[src/rtl/approx_mult_pkg.sv]
// Shared definitions for the approximate multiplier and its error-sweep controller:
// operand/product widths, default accumulator widths, sweep FSM states and the
// S1 pipeline payload.
package approx_mult_pkg;

    localparam int unsigned OP_W      = 8;
    localparam int unsigned PROD_W    = 16;
    localparam int unsigned SUM_W_DEF = 32;
    localparam int unsigned CNT_W_DEF = 17;

    typedef enum logic [1:0] {
        ST_IDLE  = 2'd0,
        ST_RUN   = 2'd1,
        ST_DRAIN = 2'd2,
        ST_DONE  = 2'd3
    } state_e;

    // Operands travel with their products so S2 can record the worst-case pair.
    typedef struct packed {
        logic [OP_W-1:0]   a;
        logic [OP_W-1:0]   b;
        logic [PROD_W-1:0] approx;
        logic [PROD_W-1:0] exact;
    } s1_payload_t;

endpackage

[src/rtl/approx_mult_8bit.sv]
// 8x8 unsigned truncated approximate multiplier (combinational).
// Partial-product bits whose column weight is below 2^TRUNC_COLS are dropped,
// so the result never exceeds the exact product.
// Ports: a, b (8-bit operands) -> product (16-bit approximate product).
module approx_mult_8bit (
    input  logic [7:0]  a,
    input  logic [7:0]  b,
    output logic [15:0] product
);

    localparam int TRUNC_COLS = 6;

    logic [15:0] acc;

    // Sum only the partial-product bits in columns >= TRUNC_COLS.
    always_comb begin
        acc = '0;
        for (int i = 0; i < 8; i++) begin
            for (int j = 0; j < 8; j++) begin
                if (i + j >= TRUNC_COLS) begin
                    acc = acc + (16'(a[i] & b[j]) << (i + j));
                end
            end
        end
    end

    assign product = acc;

endmodule

[src/rtl/approx_mult_sweep_ctrl.sv]
// Error-characterisation engine for approx_mult_8bit. On an accepted start it
// sweeps every (a, b) in [0..a_max] x [0..b_max] (b inner loop), compares the
// approximate product with the exact one and accumulates total/worst-case error.
// Ports:
//   clk, rst            clock, synchronous active-high reset
//   start               sweep request, honoured only in IDLE
//   a_max, b_max        inclusive sweep limits, latched on accepted start
//   busy, done          sweep in flight / one-cycle completion pulse
//   sum_abs_err         total |exact - approx|
//   err_count           pairs with nonzero error
//   pair_count          pairs evaluated
//   max_abs_err         worst |exact - approx|, with operands max_a/max_b
module approx_mult_sweep_ctrl
    import approx_mult_pkg::*;
#(
    parameter int unsigned SUM_W = SUM_W_DEF,
    parameter int unsigned CNT_W = CNT_W_DEF
) (
    input  logic              clk,
    input  logic              rst,
    input  logic              start,
    input  logic [OP_W-1:0]   a_max,
    input  logic [OP_W-1:0]   b_max,
    output logic              busy,
    output logic              done,
    output logic [SUM_W-1:0]  sum_abs_err,
    output logic [CNT_W-1:0]  err_count,
    output logic [CNT_W-1:0]  pair_count,
    output logic [PROD_W-1:0] max_abs_err,
    output logic [OP_W-1:0]   max_a,
    output logic [OP_W-1:0]   max_b
);

    state_e            state_q,  state_d;
    logic [OP_W-1:0]   a_lim_q,  a_lim_d;
    logic [OP_W-1:0]   b_lim_q,  b_lim_d;
    logic [OP_W-1:0]   op_a_q,   op_a_d;
    logic [OP_W-1:0]   op_b_q,   op_b_d;
    logic              s0_vld_q, s0_vld_d;
    s1_payload_t       s1_q,     s1_d;
    logic              s1_vld_q, s1_vld_d;
    logic              drain_q,  drain_d;
    logic              busy_q,   busy_d;
    logic              done_q,   done_d;
    logic [SUM_W-1:0]  sum_q,    sum_d;
    logic [CNT_W-1:0]  errc_q,   errc_d;
    logic [CNT_W-1:0]  pairc_q,  pairc_d;
    logic [PROD_W-1:0] max_q,    max_d;
    logic [OP_W-1:0]   max_a_q,  max_a_d;
    logic [OP_W-1:0]   max_b_q,  max_b_d;

    logic [PROD_W-1:0] approx_c;
    logic [PROD_W-1:0] abs_c;

    // S0: registered operands drive the multiplier.
    approx_mult_8bit u_mult (
        .a       (op_a_q),
        .b       (op_b_q),
        .product (approx_c)
    );

    // S2 absolute difference; compare first so either ordering stays unsigned.
    always_comb begin
        if (s1_q.exact >= s1_q.approx) begin
            abs_c = s1_q.exact - s1_q.approx;
        end else begin
            abs_c = s1_q.approx - s1_q.exact;
        end
    end

    // Next-state: FSM, operand sequencing, pipeline and accumulators.
    always_comb begin
        state_d  = state_q;
        a_lim_d  = a_lim_q;
        b_lim_d  = b_lim_q;
        op_a_d   = op_a_q;
        op_b_d   = op_b_q;
        s0_vld_d = 1'b0;
        s1_d     = s1_q;
        s1_vld_d = s0_vld_q;
        drain_d  = drain_q;
        sum_d    = sum_q;
        errc_d   = errc_q;
        pairc_d  = pairc_q;
        max_d    = max_q;
        max_a_d  = max_a_q;
        max_b_d  = max_b_q;

        // S1: capture approximate and exact products with their operands.
        if (s0_vld_q) begin
            s1_d.a      = op_a_q;
            s1_d.b      = op_b_q;
            s1_d.approx = approx_c;
            s1_d.exact  = PROD_W'(op_a_q) * PROD_W'(op_b_q);
        end

        // S2: accumulate; strict compare keeps the earliest pair on ties.
        if (s1_vld_q) begin
            sum_d   = sum_q + SUM_W'(abs_c);
            errc_d  = errc_q + CNT_W'(abs_c != '0);
            pairc_d = pairc_q + CNT_W'(1);
            if (abs_c > max_q) begin
                max_d   = abs_c;
                max_a_d = s1_q.a;
                max_b_d = s1_q.b;
            end
        end

        unique case (state_q)
            ST_IDLE: begin
                if (start) begin
                    a_lim_d  = a_max;
                    b_lim_d  = b_max;
                    op_a_d   = '0;
                    op_b_d   = '0;
                    s0_vld_d = 1'b1;
                    sum_d    = '0;
                    errc_d   = '0;
                    pairc_d  = '0;
                    max_d    = '0;
                    max_a_d  = '0;
                    max_b_d  = '0;
                    state_d  = ST_RUN;
                end
            end
            ST_RUN: begin
                // op_a_q/op_b_q hold the pair issued this cycle; advance or stop.
                if (op_b_q != b_lim_q) begin
                    op_b_d   = op_b_q + OP_W'(1);
                    s0_vld_d = 1'b1;
                end else if (op_a_q != a_lim_q) begin
                    op_a_d   = op_a_q + OP_W'(1);
                    op_b_d   = '0;
                    s0_vld_d = 1'b1;
                end else begin
                    drain_d  = 1'b0;
                    state_d  = ST_DRAIN;
                end
            end
            ST_DRAIN: begin
                // Two cycles: last pair moves S1 -> S2 -> accumulators.
                if (drain_q) begin
                    state_d = ST_DONE;
                end else begin
                    drain_d = 1'b1;
                end
            end
            ST_DONE: begin
                state_d = ST_IDLE;
            end
            default: begin
                state_d = ST_IDLE;
            end
        endcase

        busy_d = (state_d == ST_RUN) || (state_d == ST_DRAIN);
        done_d = (state_d == ST_DONE);
    end

    // State and datapath registers.
    always_ff @(posedge clk) begin
        if (rst) begin
            state_q  <= ST_IDLE;
            a_lim_q  <= '0;
            b_lim_q  <= '0;
            op_a_q   <= '0;
            op_b_q   <= '0;
            s0_vld_q <= 1'b0;
            s1_q     <= '0;
            s1_vld_q <= 1'b0;
            drain_q  <= 1'b0;
            busy_q   <= 1'b0;
            done_q   <= 1'b0;
            sum_q    <= '0;
            errc_q   <= '0;
            pairc_q  <= '0;
            max_q    <= '0;
            max_a_q  <= '0;
            max_b_q  <= '0;
        end else begin
            state_q  <= state_d;
            a_lim_q  <= a_lim_d;
            b_lim_q  <= b_lim_d;
            op_a_q   <= op_a_d;
            op_b_q   <= op_b_d;
            s0_vld_q <= s0_vld_d;
            s1_q     <= s1_d;
            s1_vld_q <= s1_vld_d;
            drain_q  <= drain_d;
            busy_q   <= busy_d;
            done_q   <= done_d;
            sum_q    <= sum_d;
            errc_q   <= errc_d;
            pairc_q  <= pairc_d;
            max_q    <= max_d;
            max_a_q  <= max_a_d;
            max_b_q  <= max_b_d;
        end
    end

    assign busy        = busy_q;
    assign done        = done_q;
    assign sum_abs_err = sum_q;
    assign err_count   = errc_q;
    assign pair_count  = pairc_q;
    assign max_abs_err = max_q;
    assign max_a       = max_a_q;
    assign max_b       = max_b_q;

endmodule

[config.mk]
export PLATFORM = asap7
export DESIGN_NAME = approx_mult_sweep_ctrl
export DESIGN_NICKNAME = d
export VERILOG_FILES = /design/src/rtl/approx_mult_pkg.sv /design/src/rtl/approx_mult_8bit.sv /design/src/rtl/approx_mult_sweep_ctrl.sv
export SDC_FILE = /design/constraint.sdc
export NUM_CORES = 1
export LEC_CHECK = 0
export BUFFER_PORTS_ARGS = -buffer_cell BUFx2_ASAP7_75t_R
export CAP_MARGIN = 25
export CORE_MARGIN = 1
export CORE_UTILIZATION = 45
export CORNER = TC
export CTS_BUF_LIST = BUFx2_ASAP7_75t_R
export DETAILED_ROUTE_END_ITERATION = 8
export GPL_TIMING_DRIVEN = 0
export PLACE_DENSITY_LB_ADDON = 0.2
export SLEW_MARGIN = 0
export SYNTH_ARGS = -nofsm -noshare
export SYNTH_HDL_FRONTEND = slang
export SYNTH_HIERARCHICAL = 1
export SYNTH_MINIMUM_KEEP_SIZE = 0
export SYNTH_SLANG_ARGS = --single-unit
[constraint.sdc]
# times in ps, capacitances in fF
create_clock -name clk -period 895 [get_ports clk]
set_input_delay 44.75 -clock clk [delete_from_list [all_inputs] [get_ports clk]]
set_output_delay 44.75 -clock clk [all_outputs]
set_load 10 [all_outputs]
==> flow_metrics.tcl, run 1 <==
set metrics [dict create \
    initial_core_util_pct 45.5 \
    netlist_area_um2 224 \
    hold_violations 0 \
    die_x_um 24.3 \
    yosys.area.top_type "DFFHQNx1" \
    wl_per_cell_um 2.25 \
    multi_input_area_um2 150 \
    ys_warn_count 33 \
    rsz0062_at_grt "false" \
    period_share_pct 93.4 \
    critPathKind "reg2reg" \
    drive_above_1_share_pct 44.0 \
    fp-row-count 82 \
    syn_inst 1872 \
    power.density_mw_per_mm2 4950 \
    fin_setup_tns_ps 0 \
    tritoncts "built" \
    gp_congestion 0.565 \
    die_y_um 24.3 \
    arrival_ps 923 \
    cts.sinks 185 \
    period_needed_ps 836 \
    dieArea_um2 591 \
    clockBufferDepth 2 \
    seq_area_frac_synth_pct 24.1 \
    relSlewSlack_pct 65.6 \
    grt_max_degree 21 \
    start_kind "register" \
    routed_wl_um 5050 \
    p_leak_nw 237 \
    critPathCaptureType "register" \
    drv_cap 0 \
    pin_count 119 \
    skew_ps 13.6 \
    crit_path_max_fanout 10 \
    switchingPower_mw 0.545 \
    swShare_pct 44.6 \
    yosysMostFrequentCell "INVx1" \
    htreeDepth 4 \
    setup_violations 0 \
    status "finished clean" \
    via_per_inst 7.40 \
    ir_worst_vdd_v 0.00148 \
    grt_first_pass_wirelength_um 7770 \
    synth_flop_cell "DFFHQNx1" \
    power_frac_comb_pct 62.2 \
    async_reset_ff_share_pct 0 \
    fmax_ghz 1.20 \
    grt.total_usage_pct 10.3 \
    synthTopCellsByCount "INVx1, DFFHQNx1, NAND2x1" \
    insertion_delay_ps 104 \
    gr-total-overflow 0 \
    synth_seq_cells 185 \
    place_area_um2 238 \
    hold_class "in2reg" \
    vias 16600 \
    initialDrtViolationCount 370 \
    final_nets 2151 \
    coreArea_um2 493 \
    cts-root-buf "BUFx2" \
    grt_pass1_vias 15100 \
    intPower_mw 0.676 \
    clk_pin_slew_ps 61 \
    netlist.area_leader.share_pct 24.1 \
    nFillCells 2618 \
    syn_to_final_growth_pct 10.2 \
    post-dp-hpwl_um 4100 \
    maxSlewViolCount 0 \
    seq_power_share_pct 25.8 \
    n_antenna_cell 0 \
    port-buffer-count 117 \
    ant_nets 0 \
    cp_data_required_time_ps 982 \
    tightest_slew_ps 110 \
    drc 0 \
    dr.pass1.iters 6 \
    ys_types 47 \
    cts_made_buffers 17 \
    synth_area_leaders "DFFHQNx1, XNOR2x2, OA211x2" \
    syn-mean-instance-area_um2 0.120 \
    p_clk_share_pct 11.9 \
    ff_latch_area_um2 53.9 \
    fin_area_um2 247 \
]
cell usage in the layout, fill, tap and decap left out, drive strengths merged, types with 9 or more instances in the layout:
cell	count
OA21	49
OR3	60
OR4	31
AND4	16
DFFHQN	185
INV	284
NAND2	159
OA211	135
XOR2	29
AOI21	20
CKINVDC	9
AO32	10
OR5	10
AO22	14
MAJ	49
BUF	294
FA	60
AOI211	11
OAI21	25
AND3	85
AO21	59
AO221	11
AND2	126
NOR2	98
OR2	65
XNOR2	134
registers in the layout (all words and copies together), names as in the netlist:
signal	flops
done	1
drain_q	1
b_lim_q	8
busy	1
sum_abs_err	32
max_b	8
state_q	2
s0_vld_q	1
pair_count	17
s1_q	48
op_a_q	8
max_a	8
op_b_q	8
s1_vld_q	1
err_count	17
max_abs_err	16
a_lim_q	8
power groups by stage:
stage          Sequential [mW]  Combinational, mW  Clock, mW
6_report                 0.316              0.760      0.146
5_1_grt                  0.318              0.791      0.155
4_1_cts                  0.316              0.758      0.147
3_5_place_dp             0.328              0.751          0
3_3_place_gp             0.327              0.746          0
2_1_floorplan            0.323              0.661          0
worst max-delay path, stage by stage, from the launching register on:
cell and delay [ps]:
DFFHQNx1 60, BUFx2 33, BUFx2 46, NOR2x1 28, FAx1 71, XOR2x2 49
FAx1 67, FAx1 91, FAx1 46, MAJx2 35, MAJx2 26, INVx1 13
FAx1 44, OA21x2 36, OA21x2 20, OA22x2 25, MAJx2 24, INVx1 10
MAJx2 28, XOR2x2 37, OA211x2 26
area by class of cell:
type | count | share of cell area (%)
Tap cell | 164 | 1.94
Sequential cell | 185 | 21.8
Timing Repair Buffer | 176 | 5.20
Clock inverter | 15 | 1.55
Clock buffer | 17 | 0.502
Multi-Input combinational cell | 1307 | 60.7
Inverter | 278 | 4.92
Buffer | 101 | 3.25
Tie cell | 6 | 0.106
final timing paths:
| path | slack [ps] | from | end | cells after the start |
|---|---|---|---|---|
| setup / recovery | 59 | op_b_q[2]$_SDFFE_PP0P_ | s1_q[14]$_SDFFE_PP0P_ | 20 |
| setup reg to reg | 59 | op_b_q[2]$_SDFFE_PP0P_ | s1_q[14]$_SDFFE_PP0P_ | 20 |
| hold reg to reg | 59 | pair_count[6]$_SDFF_PP0_ | pair_count[7]$_SDFF_PP0_ | 2 |
| hold / removal | 14 | a_max[3] | a_lim_q[3]$_SDFFE_PP0P_ | 5 |
per-layer routing:
metal | part of all wire, % | GRT usage (%) | vias up | routed length [um]
M7 | 0 | 0 | - | 0
M6 | 0 | 0 | 0 | 0
M5 | 1.8 | 1.71 | 0 | 92
M4 | 7.0 | 2.23 | 108 | 356
M3 | 52 | 22.3 | 795 | 2610
M2 | 39 | 23.3 | 9251 | 1990
M1 | - | - | 6486 | -
through the flow:
step | std cells | hold slack (ps) | utilization, % | setup slack [ps] | total power, mW
after global placement | 2158 | 68.5 | 48.2 | 73.5 | 1.07
after CTS | 2243 | 0.810 | 50.0 | 52.5 | 1.22
after detailed placement | 2158 | 69.5 | 48.2 | 66.9 | 1.08
final | 2249 | 13.6 | 50.1 | 59.2 | 1.22
after floorplan | 1877 | 64.2 | - | 138 | 0.984
after global routing | 2249 | -0.246 | 50.1 | 17.1 | 1.26
cell families (layout without fill, tap and decap cells):
| group | Yosys count | count (layout) | share of synthesized area [%] |
|---|---|---|---|
| buf+inv | 379 | 587 | 9.01 |
| fa+ha+maj | 109 | 109 | 8.34 |
| simple gates | 662 | 662 | 26.7 |
| other cells | 1 | 6 | 0.0195 |
| compound gates | 373 | 373 | 20.2 |
| xor+xnor | 163 | 163 | 11.7 |
| flops | 185 | 185 | 24.1 |
timing repair:
action | CTS | global route
setup buffers | 0 | 0
hold buffers | 53 | 6
setup endpoints to repair | 0 | 0
hold endpoints to repair | 29 | 6
resized for setup | 0 | 0
Power figures use the tool's default switching activity.
==> inputs of run 2 (changes only) <==
Settings changed: SYNTH_HIERARCHICAL 1 to not set, SYNTH_MINIMUM_KEEP_SIZE 0 to not set.
==> run 2 against run 1 <==
  * Register-to-register slack got worse by 26 ps
  * Via count fell by 10%
  * Count of clock-buffer cells in the layout did not move
  * Global-route usage rose by 0.20 points
  * Flip-flop and latch count fell by 6
  * Die area fell by 8.9%
  * Sequential power fell by 18%
  * Combinational power fell by 68%
  * Utilization rose by 0.64 points
  * Hold slack improved by 0.44 ps
  * Synthesized cell count fell by 11%
  * Critical path depth rose by 6
  * Critical path type unchanged
==> flow_metrics.tcl, run 2 <==
set metrics [dict create \
    synth_nets 1740 \
    cp_data_required_time_ps 980 \
    reg2reg_to "s1_q[14]$_SDFFE_PP0P_" \
    ff_latch_area_um2 52.2 \
    critPathKind "reg2reg" \
    coreArea_um2 446 \
    hold_violations 0 \
    die_y_um 23.2 \
    arrival_ps 946 \
    fin_ws_ps 33.5 \
    initial_core_util_pct 45.4 \
    synth_area_leaders "DFFHQNx1, XNOR2x2, NAND2x1" \
    status "finished clean" \
    synthTopCellsByCount "INVx1, DFFHQNx1, NAND2x1" \
    period_share_pct 96.3 \
    ant_nets 0 \
    clk_pin_slew_ps 61 \
    setup_violations 0 \
    gp_congestion 0.576 \
    wl_per_cell_um 2.26 \
    gr-total-overflow 0 \
    initialDrtViolationCount 310 \
    holdPathEnd "b_lim_q[3]$_SDFFE_PP0P_" \
    clockBufferDepth 2 \
    regMostFlops "s1_q" \
    post-dp-hpwl_um 3750 \
    syn-mean-instance-area_um2 0.121 \
    insertion_delay_ps 105 \
    mostFrequentLayoutCell "BUFx2" \
    yosysMostFrequentCell "INVx1" \
    drv_cap 0 \
    synth_flop_cell "DFFHQNx1" \
    routed_wl_um 4630 \
    hold_start "b_max[3]" \
    rr_startpoint "op_b_q[0]$_SDFFE_PP0P_" \
    p_clk_share_pct 22.0 \
    crit_path_max_fanout 10 \
    grt_first_pass_wirelength_um 7090 \
    grt_pass1_vias 13500 \
    tightest_slew_ps 136 \
    htreeDepth 4 \
    vias 15000 \
    netlist_area_um2 202 \
    fmax_ghz 1.16 \
    grt_max_degree 20 \
    tritoncts "built" \
    dieArea_um2 539 \
    critPathCaptureType "register" \
    grt.total_usage_pct 10.5 \
    multi_input_area_um2 134 \
    fp-row-count 78 \
    final_cell_mix "BUFx2, INVx1, DFFHQNx1" \
    hold_depth 5 \
    start_kind "register" \
    ff2ff_path_depth 26 \
    switchingPower_mw 0.248 \
    netlist.area_leader.share_pct 25.8 \
    cts-root-buf "BUFx2" \
    port-buffer-count 118 \
    pin_count 119 \
    fin_area_um2 226 \
    place_area_um2 216 \
    whs_ps 14.1 \
    die_x_um 23.2 \
    maxSlewViolCount 0 \
    largest_register_ffs 42 \
    nFillCells 2343 \
    via_per_inst 7.30 \
    syn_inst 1668 \
    period_needed_ps 862 \
    reg2reg_slack_ps 33 \
    skew_ps 11.8 \
    cts_made_buffers 17 \
    yosys.area.top_type "DFFHQNx1" \
    async_reset_ff_share_pct 0 \
    swShare_pct 38.7 \
    p_leak_nw 226 \
    intPower_mw 0.392 \
    seq_power_share_pct 40.3 \
    syn_to_final_growth_pct 11.8 \
    drive_above_1_share_pct 44.2 \
    cts.sinks 179 \
    drc 0 \
    power_frac_comb_pct 37.7 \
    hold_class "in2reg" \
    preCtsSetupSlack_ps 10.1 \
    relSlewSlack_pct 57.6 \
    ys_types 46 \
    n_antenna_cell 0 \
    ir_worst_vdd_v 0.00169 \
    final_nets 1952 \
    utilization_pct 50.8 \
    power.density_mw_per_mm2 2830 \
    ys_warn_count 1 \
    synth_seq_cells 179 \
    seq_area_frac_synth_pct 25.8 \
    dr.pass1.iters 4 \
]
## run 2: changes by cell type after synthesis, sizes merged, moves of 10 or more
cell | previous run | this run
INV | 278 | 228
OA211 | 135 | 90
AND2 | 126 | 93
NOR2 | 98 | 75
OR3 | 60 | 80
BUF | 101 | 86
AO21 | 59 | 73
NAND2 | 159 | 146
AND3 | 85 | 75
AO22 | 14 | 4
OAI21 | 25 | 35
## run 2: worst max-delay path, stage by stage, from the launching register on
cell	delay, ps
DFFHQNx1	87
BUFx2	51
NOR2x1	18
XNOR2x2	40
XOR2x2	36
FAx1	54
OR3x1	36
BUFx2	24
FAx1	21
INVx1	19
FAx1	41
FAx1	38
INVx1	23
FAx1	27
MAJx2	36
MAJx2	35
OR2x2	27
AO21x1	20
AO21x1	24
OR3x1	32
INVx1	14
OA21x2	22
AO21x1	15
AO22x1	24
XNOR2x2	38
OA21x2	25
NOR2x1	9
## run 2: layout make-up
type	instances	area share, %
plain buffers	83	2.92
repair buffers	196	6.40
clock inverters	15	1.60
multi-input cells	1175	59.0
well taps	156	2.01
clock buffers	17	0.548
inverters	228	4.41
flip-flops and latches	179	23.1
## run 2: timing repair
| item | CTS | global route |
|---|---|---|
| endpoints found under the setup margin | 1 | 1 |
| hold buffers | 52 | 13 |
| endpoints found under the hold margin | 28 | 13 |
| pin swaps | 1 | 11 |
| setup buffers | 1 | 12 |
| gates resized for setup | 0 | 9 |
## run 2: kinds of logic after synthesis
kind of cell	synth area share [%]
and+or+nand+nor	26.8
adders and majority gates	8.45
buffers and inverters	8.22
AOI/OAI and AO/OA	18.3
xor gates and xnor gates	12.5
DFF	25.8
## run 2: per-layer routing
layer  vias up  global-route usage, %  part of all wire (%)  wire length [um]
M7           -                      0                     0                 0
M4         113                   2.02                   6.3               292
M6           0                      0                     0                 0
M5           0                   2.42                   2.2               101
M2        8357                   23.5                    39              1810
M1        5824                      -                     -                 -
M3         672                   22.6                    52              2430
## run 2: worst max path at each step
stage               slack, ps                     to  cells past startpoint                   start
finish                     33  s1_q[14]$_SDFFE_PP0P_                     26  op_b_q[0]$_SDFFE_PP0P_
global route               -4  s1_q[14]$_SDFFE_PP0P_                     26  op_b_q[0]$_SDFFE_PP0P_
CTS                        11  s1_q[14]$_SDFFE_PP0P_                     28  op_a_q[1]$_SDFFE_PP0P_
detailed placement         10  s1_q[14]$_SDFFE_PP0P_                     28  op_a_q[1]$_SDFFE_PP0P_
global placement           14  s1_q[14]$_SDFFE_PP0P_                     28  op_a_q[1]$_SDFFE_PP0P_
floorplan                  78  s1_q[14]$_SDFFE_PP0P_                     28  op_a_q[1]$_SDFFE_PP0P_
## run 2: power groups by stage
stage	registers [mW]	logic (mW)	clock network, mW
after floorplan	0.268	0.202	0
after CTS	0.258	0.238	0.143
after global placement	0.269	0.232	0
final	0.258	0.241	0.141
after detailed placement	0.269	0.233	0
after global routing	0.259	0.251	0.150
## run 2: metrics by stage
step	instances	power [mW]	setup TNS, ps
after floorplan	1668	0.470	0
after global placement	1942	0.501	0
after detailed placement	1942	0.502	0
after CTS	2027	0.639	0
after global routing	2049	0.660	-4.10
final	2049	0.640	0
